[src/rtl/mb_bus_pkg.sv]
// Shared types and constants for the motherboard bus cycle sequencer.
package mb_bus_pkg;
  typedef enum logic [2:0] {IDLE, ASSERT, WAIT, DONE, BERR} mb_state_t;
  localparam int unsigned MB_TIMEOUT_W = 9;
  localparam logic STROBE_OFF = 1'b1;
endpackage

[src/rtl/mb_sync_chain.sv]
// Resettable multi-flop synchroniser for an active-low CPU strobe; resets to the inactive level.
module mb_sync_chain
  import mb_bus_pkg::*;
#(
  parameter int unsigned STAGES = 2
) (
  input  logic clk,
  input  logic rst,
  input  logic d,
  output logic q
);
  logic [STAGES-1:0] stage;

  always_ff @(posedge clk) begin
    if (rst) stage <= {STAGES{STROBE_OFF}};
    else     stage <= {stage[STAGES-2:0], d};
  end

  assign q = stage[STAGES-1];
endmodule

[src/rtl/mb_bus_cycle_sequencer.sv]
// Converts an accelerator CPU cycle into a 68000-timed motherboard bus cycle.
// Optional bus-error timeout in WAIT is compiled in with MB_BERR_TIMEOUT_EN.
module mb_bus_cycle_sequencer
  import mb_bus_pkg::*;
#(
  parameter int unsigned SYNC_STAGES    = 2,
  parameter int unsigned TIMEOUT_CYCLES = 256,
  parameter int unsigned WR_DS_DELAY    = 1
) (
  input  logic MB_CLK,
  input  logic RESET,
  input  logic CPU_AS,
  input  logic CPU_UDS,
  input  logic CPU_LDS,
  input  logic CPU_RW,
  input  logic MB_SEL,
  input  logic MB_DTACK,
  input  logic MC6800_DTACK,
  output logic MB_AS,
  output logic MB_UDS,
  output logic MB_LDS,
  output logic CPU_DTACK,
  output logic CPU_BERR,
  output logic CYCLE_ACTIVE
);
  localparam int unsigned DLY_LAST  = (WR_DS_DELAY > 0) ? WR_DS_DELAY - 1 : 0;
  localparam bit          WR_DS_NOW = (WR_DS_DELAY == 0);

  if (SYNC_STAGES < 2 || SYNC_STAGES > 3 || WR_DS_DELAY > 2 ||
      TIMEOUT_CYCLES < 2 || TIMEOUT_CYCLES > (1 << MB_TIMEOUT_W)) begin : g_bad_params
    $error("mb_bus_cycle_sequencer: parameter out of range");
  end

  mb_state_t  state;
  logic       as_s, uds_s, lds_s;
  logic [1:0] dly_cnt;
  logic       ds_pending;
`ifdef MB_BERR_TIMEOUT_EN
  logic [MB_TIMEOUT_W-1:0] wait_cnt;
`endif

  mb_sync_chain #(.STAGES(SYNC_STAGES)) u_sync_as  (.clk(MB_CLK), .rst(RESET), .d(CPU_AS),  .q(as_s));
  mb_sync_chain #(.STAGES(SYNC_STAGES)) u_sync_uds (.clk(MB_CLK), .rst(RESET), .d(CPU_UDS), .q(uds_s));
  mb_sync_chain #(.STAGES(SYNC_STAGES)) u_sync_lds (.clk(MB_CLK), .rst(RESET), .d(CPU_LDS), .q(lds_s));

  always_ff @(posedge MB_CLK) begin
    if (RESET) begin
      state        <= IDLE;
      MB_AS        <= STROBE_OFF;
      MB_UDS       <= STROBE_OFF;
      MB_LDS       <= STROBE_OFF;
      CPU_DTACK    <= STROBE_OFF;
      CYCLE_ACTIVE <= 1'b0;
      dly_cnt      <= '0;
      ds_pending   <= 1'b0;
`ifdef MB_BERR_TIMEOUT_EN
      CPU_BERR     <= STROBE_OFF;
      wait_cnt     <= '0;
`endif
    end else if (state != IDLE && as_s) begin
      // Abort from ASSERT/WAIT and normal release from DONE/BERR share one exit path.
      state        <= IDLE;
      MB_AS        <= STROBE_OFF;
      MB_UDS       <= STROBE_OFF;
      MB_LDS       <= STROBE_OFF;
      CPU_DTACK    <= STROBE_OFF;
      CYCLE_ACTIVE <= 1'b0;
      ds_pending   <= 1'b0;
`ifdef MB_BERR_TIMEOUT_EN
      CPU_BERR     <= STROBE_OFF;
`endif
    end else begin
      case (state)
        IDLE: begin
          if (!as_s && MB_SEL) begin
            state        <= ASSERT;
            MB_AS        <= 1'b0;
            CYCLE_ACTIVE <= 1'b1;
            dly_cnt      <= '0;
            if (CPU_RW || WR_DS_NOW) begin
              MB_UDS     <= uds_s;
              MB_LDS     <= lds_s;
              ds_pending <= 1'b0;
            end else begin
              ds_pending <= 1'b1;
            end
          end
        end
        ASSERT: begin
          if (!ds_pending || dly_cnt == 2'(DLY_LAST)) begin
            if (ds_pending) begin
              MB_UDS <= uds_s;
              MB_LDS <= lds_s;
            end
            ds_pending <= 1'b0;
            state      <= WAIT;
`ifdef MB_BERR_TIMEOUT_EN
            wait_cnt   <= '0;
`endif
          end else begin
            dly_cnt <= dly_cnt + 2'd1;
          end
        end
        WAIT: begin
          if (!MB_DTACK || !MC6800_DTACK) begin
            state     <= DONE;
            CPU_DTACK <= 1'b0;
          end
`ifdef MB_BERR_TIMEOUT_EN
          else if (wait_cnt == MB_TIMEOUT_W'(TIMEOUT_CYCLES - 1)) begin
            state    <= BERR;
            MB_AS    <= STROBE_OFF;
            MB_UDS   <= STROBE_OFF;
            MB_LDS   <= STROBE_OFF;
            CPU_BERR <= 1'b0;
          end else begin
            wait_cnt <= wait_cnt + MB_TIMEOUT_W'(1);
          end
`endif
        end
        default: ;
      endcase
    end
  end

`ifndef MB_BERR_TIMEOUT_EN
  assign CPU_BERR = STROBE_OFF;
`endif
endmodule

[config.mk]
export PLATFORM = ihp-sg13g2
export DESIGN_NAME = mb_bus_cycle_sequencer
export DESIGN_NICKNAME = d
export VERILOG_FILES = /design/src/rtl/mb_bus_pkg.sv /design/src/rtl/mb_sync_chain.sv /design/src/rtl/mb_bus_cycle_sequencer.sv
export SDC_FILE = /design/constraint.sdc
export NUM_CORES = 1
export LEC_CHECK = 0
export ABC_AREA = 0
export BUFFER_PORTS_ARGS = -buffer_cell sg13g2_buf_2
export CAP_MARGIN = 25
export CORE_AREA = 20 20 83 86
export CTS_BUF_LIST = sg13g2_buf_8
export CTS_CLUSTER_SIZE = 8
export DETAILED_ROUTE_END_ITERATION = 10
export DIE_AREA = 0 0 103 106
export PLACE_DENSITY = 0.63
export SYNTH_ARGS = -nofsm -noshare
export SYNTH_HDL_FRONTEND = slang
export SYNTH_HIERARCHICAL = 1
export SYNTH_SLANG_ARGS = --single-unit
[constraint.sdc]
create_clock -name MB_CLK -period 0.8 [get_ports MB_CLK]
set_input_delay 0.08 -clock MB_CLK [delete_from_list [all_inputs] [get_ports MB_CLK]]
set_output_delay 0.08 -clock MB_CLK [all_outputs]
set_load 0.02 [all_outputs]
==> impl_metrics.py, run 1 <==
metrics = {
    "final_layout": {
        "diodes": 0,
        "final_area_um2": 1810,
        "drive_gt1_share_pct": 20.2,
        "mostFrequentLayoutCells": "tiehi (17), buf_1 (15), dfrbpq_1 (14), buf_2 (14), nor2_1 (8)",
        "area_delta_synth_final_pct": 30.8,
        "fillers": 235,
        "final_common_cell": "tiehi",
        "fin_nets": 135,
    },
    "clocking": {
        "cts.hold.buffers_added": 0,
        "numCtsBuffers": 5,
        "cts_htree_levels": 2,
        "cts_root_buf": "buf_8",
        "cts_buffer_depth": 2,
        "cts_tree": "built",
        "cts.clk_slew.worst_paths_ns": 0.02,
        "insertion_delay_ns": 0.14,
        "cts.sinks": 16,
    },
    "power_and_ir_drop": {
        "power.density_nw_per_um2": 1020,
        "power.leakage_nw": 129,
        "vdd_drop_max_v": 0.00546,
    },
    "critical_path": {
        "worst_setup_path_end_kind": "flop",
        "cp_max_fo": 5,
        "startpoint": "state[1]",
        "r2r_start": "state[1]",
        "rr_worst_depth": 4,
        "start_kind": "flop",
        "r2r_end": "dly_cnt[0]",
        "cp.arrival_ns": 0.82,
        "path_class": "flop to flop",
        "crit_required_ns": 0.80,
        "critPathCapture": "dly_cnt[0]",
        "r2r_slack_ns": -0.02,
    },
    "placed_design": {
        "dp_slack_ns": -0.0263,
        "routabilityCongestion": 0.504,
        "post_dp_cell_area_um2": 1640,
        "dpl.hpwl_mm": 1.76,
        "port_buffers": 13,
    },
    "hold_path": {
        "hold_class": "primary input to flop",
    },
    "timing": {
        "worstMarginPinSlew_ns": 0.160,
        "slew_viol_final": 0,
        "final_hold_viol_count": 0,
        "post-route-min-period_ns": 0.823,
        "skew_ns": 0.00193,
        "setup_viol": 1,
        "maxClockFrequency_ghz": 1.21,
        "rsz0062_at_grt": "yes",
        "slew_headroom_pct": 93.6,
        "setup_slack_ns": -0.0234,
        "fanout_violations": 0,
        "fin_crit_sh_pct": 103,
    },
    "logic_synthesis": {
        "synth_compound_area_share_pct": 10.4,
        "yosysSeqAreaShare_pct": 56.7,
        "synth_comb_area_leader": "simple AND/OR/NAND/NOR gates",
        "synthFlopType": "dfrbpq_1",
        "yosys_warnings": 6,
        "synthSimpleGateAreaFrac_pct": 25.7,
        "synth_xor_area_share_pct": 0,
        "syn_area_um2": 1380,
        "synth_seq_cells": 16,
        "yosys-mux-area-fraction_pct": 1.31,
        "ys_types": 23,
        "syn_inst": 79,
        "syn_area_per_cell_um2": 17.5,
    },
    "flow_run": {
        "maxCapViolCount": 0,
    },
    "global_route": {
        "grt_util_all_layers_pct": 3.40,
        "grt_first_pass_wirelength_mm": 3.73,
        "grt_max_degree": 8,
        "grt_overflow": 0,
        "grt_pass1_vias": 612,
        "grt_antenna_before_repair": 0,
    },
    "floorplanning": {
        "die-area_um2": 10900,
        "core_area_um2": 3770,
        "tap_cells": 0,
        "io_pins": 15,
        "die_x_um": 103,
        "num_rows": 16,
        "start_util_pct": 36.6,
        "die_height_um": 106,
    },
    "status": {
        "failed_checks": "setup timing",
        "status": "complete, but fails checks",
    },
    "detailed_routing": {
        "viasPerCell": 5.15,
        "dr.pass1.iters": 4,
        "finalWirelength_mm": 2.38,
        "vias": 639,
        "drc": 0,
        "drtIter0Drc": 69,
        "postRouteAntennaNets": 0,
        "routedWlPerCell_um": 19.2,
    },
}
==> cell usage after synthesis, drive strengths merged, types with 2 or more instances <==
| library cell | number | area, µm² |
|---|---|---|
| o21ai | 7 | 63.5 |
| or2 | 7 | 63.5 |
| inv | 4 | 21.8 |
| nand2 | 3 | 21.8 |
| tiehi | 4 | 29.0 |
| a22oi | 4 | 43.4 |
| nor3 | 4 | 36.3 |
| nand3 | 4 | 36.3 |
| nor2b | 4 | 43.5 |
| dfrbpq | 16 | 784 |
| buf | 2 | 30.8 |
| nor2 | 9 | 68.9 |
| nand3b | 4 | 50.8 |
==> area by class of cell <==
class,instances,area [µm²],area share [%]
multi-input cells,53,523,28.9
flip-flops and latches,16,787,43.5
clock buffers,5,118,6.52
repair buffers,29,236,13.0
tie cells,17,123,6.82
inverters,4,21.8,1.20
==> report_power, final <==
part / internal (mW) / switching (mW)
clock: 0.459 / 0.215
combinational: 0.0486 / 0.0548
sequential: 1.06 / 0.00855
==> registers in the layout, summed over array words and instances (netlist names), 2 cells and up <==
register,count
dly_cnt,2
state,2
u_sync_as/stage,2
u_sync_lds/stage,2
u_sync_uds/stage,2
==> routing by layer <==
metal | GRT usage [%] | up-vias | routed length (µm)
Metal3 | 5.40 | 14 | 1070
Metal1 | - | 355 | -
Metal2 | 8.69 | 270 | 1240
Metal5 | 0 | - | 0
Metal4 | 0 | 0 | 72
==> logic make-up after synthesis <==
| kind of cell | Yosys count |
|---|---|
| other | 4 |
| multiplexers | 1 |
| AO/OA/AOI/OAI | 14 |
| buffers and inverters | 6 |
| flip-flops | 16 |
| AND/OR/NAND/NOR | 38 |
==> through the flow <==
| step | cells | hold slack [ns] | total power, mW | setup TNS (ns) | util, % |
|---|---|---|---|---|---|
| floorplan | 92 | 0.136 | 1.13 | 0 | - |
| global placement | 114 | 0.247 | 1.17 | -0.00954 | 43.6 |
| detailed placement | 114 | 0.251 | 1.17 | -0.0705 | 43.6 |
| CTS | 121 | 0.107 | 1.86 | 0 | 47.2 |
| global route | 124 | 0.114 | 1.90 | -0.398 | 47.9 |
| finish | 124 | 0.112 | 1.85 | -0.0234 | 47.9 |
==> worst min path at each step <==
| stage | start | endpoint | slack, ns | cells past startpoint |
|---|---|---|---|---|
| detailed placement | CPU_AS | u_sync_as/stage[0] | 0.25 | 2 |
| CTS | CPU_AS | u_sync_as/stage[0] | 0.11 | 2 |
| floorplan | RESET | dly_cnt[0] | 0.14 | 1 |
| global route | CPU_AS | u_sync_as/stage[0] | 0.11 | 2 |
| global placement | CPU_AS | u_sync_as/stage[0] | 0.25 | 2 |
| finish | RESET | state[0] | 0.11 | 2 |
==> what timing repair did <==
item | 4_1_cts | 5_1_grt
endpoints found under the setup margin | 5 | 8
pin swaps | 6 | 3
gates resized for setup | 2 | 1
setup buffers | 2 | 3
==> worst max-delay path: stages (launching register included) <==
cell and delay (ns):
dfrbpq_2 0.19, nand3b_1 0.16, nor2_1 0.09, a22oi_1 0.09, a221oi_1 0.15
Power figures use the tool's default switching activity.
==> run 2: changes to the inputs <==
PLACE_DENSITY = 0.61   (was 0.63)
clock period = 0.9 ns   (was 0.8 ns; I/O delays follow)
==> impl_metrics.py, run 2 (synthesis results as in run 1) <==
metrics = {
    "status": {
        "status": "complete, no violations",
    },
    "critical_path": {
        "crit_cells": 4,
        "r2r_slack_ns": 0.05,
        "start_kind": "flop",
        "worst_setup_path_end_kind": "flop",
        "path_cells": "buf_1 > o21ai_1 > nand2b_1 > nand3b_1",
        "critPathCapture": "MB_UDS",
        "crit_required_ns": 0.91,
        "cp_top_family": "simple AND/OR/NAND/NOR gates",
        "r2r_start": "state[0]",
        "path_class": "flop to flop",
        "cp_max_fo": 7,
        "cp_slowest_cell": "dfrbpq_2",
        "crit_buf_inv": 1,
        "startpoint": "state[0]",
        "slowest_delay_ns": 0.21,
        "r2r_end": "MB_UDS",
        "cp.arrival_ns": 0.86,
        "rr_worst_depth": 4,
    },
    "floorplanning": {
        "die-area_um2": 10900,
        "core_area_um2": 3770,
        "num_rows": 16,
        "io_pins": 15,
        "start_util_pct": 36.6,
        "die_height_um": 106,
        "die_x_um": 103,
        "tap_cells": 0,
    },
    "placed_design": {
        "dpl.hpwl_mm": 1.66,
        "dp_slack_ns": 0.0263,
        "placed_cells": 108,
        "routabilityCongestion": 0.506,
        "port_buffers": 13,
    },
    "clocking": {
        "numCtsBuffers": 5,
        "cts.hold.buffers_added": 0,
        "insertion_delay_ns": 0.14,
        "cts_buffer_depth": 2,
        "cts.clk_slew.worst_paths_ns": 0.02,
        "cts_tree": "built",
        "cts_htree_levels": 2,
        "cts.sinks": 16,
        "cts_root_buf": "buf_8",
    },
    "timing": {
        "post-route-min-period_ns": 0.847,
        "final_hold_viol_count": 0,
        "fin_crit_sh_pct": 94.1,
        "slew_headroom_pct": 93.9,
        "setup_viol": 0,
        "worstMarginPinSlew_ns": 0.153,
        "skew_ns": 0.00130,
        "maxClockFrequency_ghz": 1.18,
        "fanout_violations": 0,
        "setup_slack_ns": 0.0530,
        "slew_viol_final": 0,
        "finalSetupTns_ns": 0,
    },
    "final_layout": {
        "multi_input_area_um2": 517,
        "final_common_cell": "tiehi",
        "fillers": 235,
        "drive_gt1_share_pct": 20.2,
        "final_cells": 114,
        "fin_nets": 125,
        "area_delta_synth_final_pct": 25.1,
        "utilization_pct": 45.8,
        "mostFrequentLayoutCells": "tiehi (17), dfrbpq_1 (14), buf_2 (13)",
        "diodes": 0,
        "ff_latch_area_um2": 787,
    },
    "global_route": {
        "grt_overflow": 0,
        "grt_util_all_layers_pct": 3.10,
        "grt_pass1_vias": 580,
        "grt_first_pass_wirelength_mm": 3.42,
        "grt_max_degree": 9,
        "grt_antenna_before_repair": 0,
    },
    "detailed_routing": {
        "drtIter0Drc": 56,
        "postRouteAntennaNets": 0,
        "vias": 563,
        "routedWlPerCell_um": 19.2,
        "drc": 0,
        "viasPerCell": 4.94,
        "dr.pass1.iters": 4,
        "finalWirelength_mm": 2.19,
    },
    "flow_run": {
        "maxCapViolCount": 0,
    },
    "power_and_ir_drop": {
        "vdd_drop_max_v": 0.00866,
        "power.density_nw_per_um2": 942,
        "power.leakage_nw": 135,
    },
    "hold_path": {
        "hold_class": "primary input to flop",
    },
}
## run 2: changes by cell type in the layout (fill, tap and decap cells not counted)
cell / change
buf_1: -9
nand2b_2: -1
nand2b_1: +1
buf_2: -1
## run 2: worst register-to-register path, delay by kind of cell, from the launching register on
kind | cells | stage delay (ns)
flip-flops | 1 | 0.21
AND/OR/NAND/NOR | 2 | 0.31
AO/OA/AOI/OAI | 1 | 0.12
buffers and inverters | 1 | 0.09
## run 2: area by class of cell
class / count / share of cell area [%]
Multi-Input combinational cell: 53 / 29.9
Tie cell: 17 / 7.14
Clock buffer: 5 / 6.82
Sequential cell: 16 / 45.5
Timing Repair Buffer: 19 / 9.34
Inverter: 4 / 1.26
## run 2: metrics by stage
step | hold WS [ns] | cell area, µm² | power (mW)
2_1_floorplan | 0.146 | 1480 | 1.01
3_5_place_dp | 0.262 | 1600 | 1.04
3_3_place_gp | 0.258 | 1600 | 1.04
6_report | 0.123 | 1730 | 1.63
5_1_grt | 0.120 | 1730 | 1.68
4_1_cts | 0.117 | 1720 | 1.64
## run 2: routing by layer
metal   vias up  wire (µm)  global-route usage, %
Metal5        -          0                      0
Metal4        0         70                      0
Metal3       14        985                   4.94
Metal2      217       1130                   7.91
Metal1      332          -                      -
## run 2: worst min-delay path by stage
stage	from	to	slack [ns]	cells after the start
detailed placement	CPU_AS	u_sync_as/stage[0]	0.26	2
floorplan	RESET	dly_cnt[0]	0.15	1
CTS	CPU_AS	u_sync_as/stage[0]	0.12	2
global placement	CPU_AS	u_sync_as/stage[0]	0.26	2
global route	CPU_UDS	u_sync_uds/stage[0]	0.12	2
finish	CPU_AS	u_sync_as/stage[0]	0.12	2
## run 2: timing repair
action                     in CTS  in global routing
setup buffers                   0                  1
setup endpoints to repair       0                  5
hold endpoints to repair        0                  0
gates resized for setup         0                  2
## run 2: report_power, final
part / internal, mW / switching [mW] / total [mW]
Sequential: 0.944 / 0.00837 / 0.953
Clock: 0.408 / 0.188 / 0.595
Combinational: 0.0369 / 0.0448 / 0.0817
Total: 1.39 / 0.241 / 1.63
==> run 3: changes to the inputs <==
BUFFER_PORTS_ARGS = unset   (was -buffer_cell sg13g2_buf_2)
CAP_MARGIN = unset   (was 25)
CTS_BUF_LIST = sg13g2_buf_2 sg13g2_buf_4 sg13g2_buf_8   (was sg13g2_buf_8)
DONT_BUFFER_PORTS = 1   (was unset)
PLACE_DENSITY = 0.56   (was 0.61)
==> impl_metrics.py, run 3 (synthesis results as in run 1) <==
metrics = {
    "clocking": {
        "cts.clk_slew.worst_paths_ns": 0.05,
        "cts_tree": "built",
        "numCtsBuffers": 5,
        "cts_buffer_depth": 2,
        "cts_htree_levels": 2,
        "insertion_delay_ns": 0.19,
        "cts_root_buf": "buf_2",
        "cts.sinks": 16,
    },
    "global_route": {
        "grt_util_all_layers_pct": 3.18,
        "grt_pass1_vias": 568,
        "grt_first_pass_wirelength_mm": 3.49,
        "grt_overflow": 0,
        "grt_antenna_before_repair": 0,
        "grt_max_degree": 10,
    },
    "hold_path": {
        "whs_endpoint": "MB_AS",
        "min_from": "RESET",
        "holdPathStages": 1,
        "hold_class": "primary input to flop",
    },
    "detailed_routing": {
        "wl_metal2_mm": 1.22,
        "drc": 0,
        "postRouteAntennaNets": 0,
        "wl_metal4_um": 0,
        "vias": 560,
        "routed-wl-metal3_mm": 1.10,
        "drtIter0Drc": 28,
        "routedWlPerCell_um": 22.1,
        "viasPerCell": 5.33,
        "dr.pass1.iters": 4,
        "finalWirelength_mm": 2.32,
        "top_layer": "Metal3",
    },
    "final_layout": {
        "mostFrequentLayoutCells": "tiehi (17), dfrbpq_1 (14), o21ai_1 (7), nor2_1 (7), or2_1 (7)",
        "diodes": 0,
        "final_area_um2": 1630,
        "drive_gt1_share_pct": 12.4,
        "utilization_pct": 43.1,
        "fillers": 239,
        "fin_nets": 116,
        "final_common_cell": "tiehi",
        "area_delta_synth_final_pct": 17.6,
    },
    "critical_path": {
        "cp_top_family": "simple AND/OR/NAND/NOR gates",
        "path_cells": "nand3b_1 > buf_2 > nor2_2 > nor3_1 > nor3_1",
        "cp.arrival_ns": 0.88,
        "crit_buf_inv": 1,
        "r2r_end": "state[0]",
        "path_class": "flop to flop",
        "cp_slowest_cell": "dfrbpq_2",
        "r2r_slack_ns": 0.07,
        "r2r_start": "state[1]",
        "start_kind": "flop",
        "slowest_delay_ns": 0.22,
        "worst_setup_path_end_kind": "flop",
        "crit_required_ns": 0.96,
        "cp_max_fo": 7,
        "rr_worst_depth": 5,
        "crit_path_frequent_cell": "nor3_1",
    },
    "floorplanning": {
        "io_pins": 15,
        "start_util_pct": 36.6,
        "die-area_um2": 10900,
        "die_x_um": 103,
        "num_rows": 16,
        "tap_cells": 0,
        "die_height_um": 106,
        "core_area_um2": 3770,
    },
    "power_and_ir_drop": {
        "vdd_drop_max_v": 0.00418,
        "power.density_nw_per_um2": 794,
        "power.leakage_nw": 139,
    },
    "flow_run": {
        "maxCapViolCount": 0,
    },
    "timing": {
        "post-route-min-period_ns": 0.825,
        "slew_headroom_pct": 94.1,
        "finalSetupTns_ns": 0,
        "worstMarginPinSlew_ns": 0.148,
        "fanout_violations": 0,
        "fin_crit_sh_pct": 91.7,
        "rsz0062_at_grt": "no",
        "setup_viol": 0,
        "skew_ns": 0.00751,
        "slew_viol_final": 0,
        "maxClockFrequency_ghz": 1.21,
        "final_hold_viol_count": 0,
    },
    "placed_design": {
        "dpl.hpwl_mm": 1.60,
        "port_buffers": 0,
        "routabilityCongestion": 0.481,
        "post_dp_cell_area_um2": 1480,
    },
    "status": {
        "status": "complete, no violations",
    },
}
==> run 3: metrics by stage <==
| stage | total power [mW] | hold WS, ns | cells | worst slack (ns) |
|---|---|---|---|---|
| 3_3_place_gp | 1.02 | 0.153 | 94 | 0.0600 |
| 6_report | 1.29 | 0.0137 | 105 | 0.0746 |
| 2_1_floorplan | 1.01 | 0.146 | 92 | 0.127 |
| 3_5_place_dp | 1.02 | 0.155 | 94 | 0.0571 |
| 4_1_cts | 1.29 | 0.000213 | 101 | 0.0350 |
| 5_1_grt | 1.34 | 0.000871 | 105 | 0.0171 |
==> run 3: cell type report <==
class	count	area, µm²	share of cell area, %
inverter	4	21.8	1.34
timing repair buffer	10	120	7.37
multi-input combinational	53	528	32.5
sequential	16	787	48.4
tie	17	123	7.59
clock buffer	5	45.4	2.79
==> run 3: worst max-delay path by stage <==
stage | cells past startpoint | slack [ns] | end | startpoint
3_5_place_dp | 4 | 0.06 | state[0] | state[0]
3_3_place_gp | 4 | 0.06 | dly_cnt[0] | state[0]
4_1_cts | 4 | 0.03 | state[0] | state[0]
2_1_floorplan | 4 | 0.13 | dly_cnt[0] | state[1]
6_report | 5 | 0.07 | state[0] | state[1]
5_1_grt | 3 | 0.02 | state[1] | state[1]
==> run 3: report_power, final <==
group          switching [mW]  internal [mW]
registers              0.0143          0.938
clock network           0.157          0.110
logic                  0.0354         0.0356
==> run 3: repair_timing <==
| action | in CTS | in global routing |
|---|---|---|
| hold buffers | 2 | 3 |
| resized for setup | 0 | 4 |
| endpoints found under the setup margin | 0 | 6 |
| setup buffers | 0 | 1 |
| endpoints found under the hold margin | 5 | 4 |
==> run 3: routing by layer <==
metal   track usage, %  up-vias
Metal1               -      313
Metal2            7.95      247
Metal3            5.17        0
Metal4               0        0
Metal5               0        -
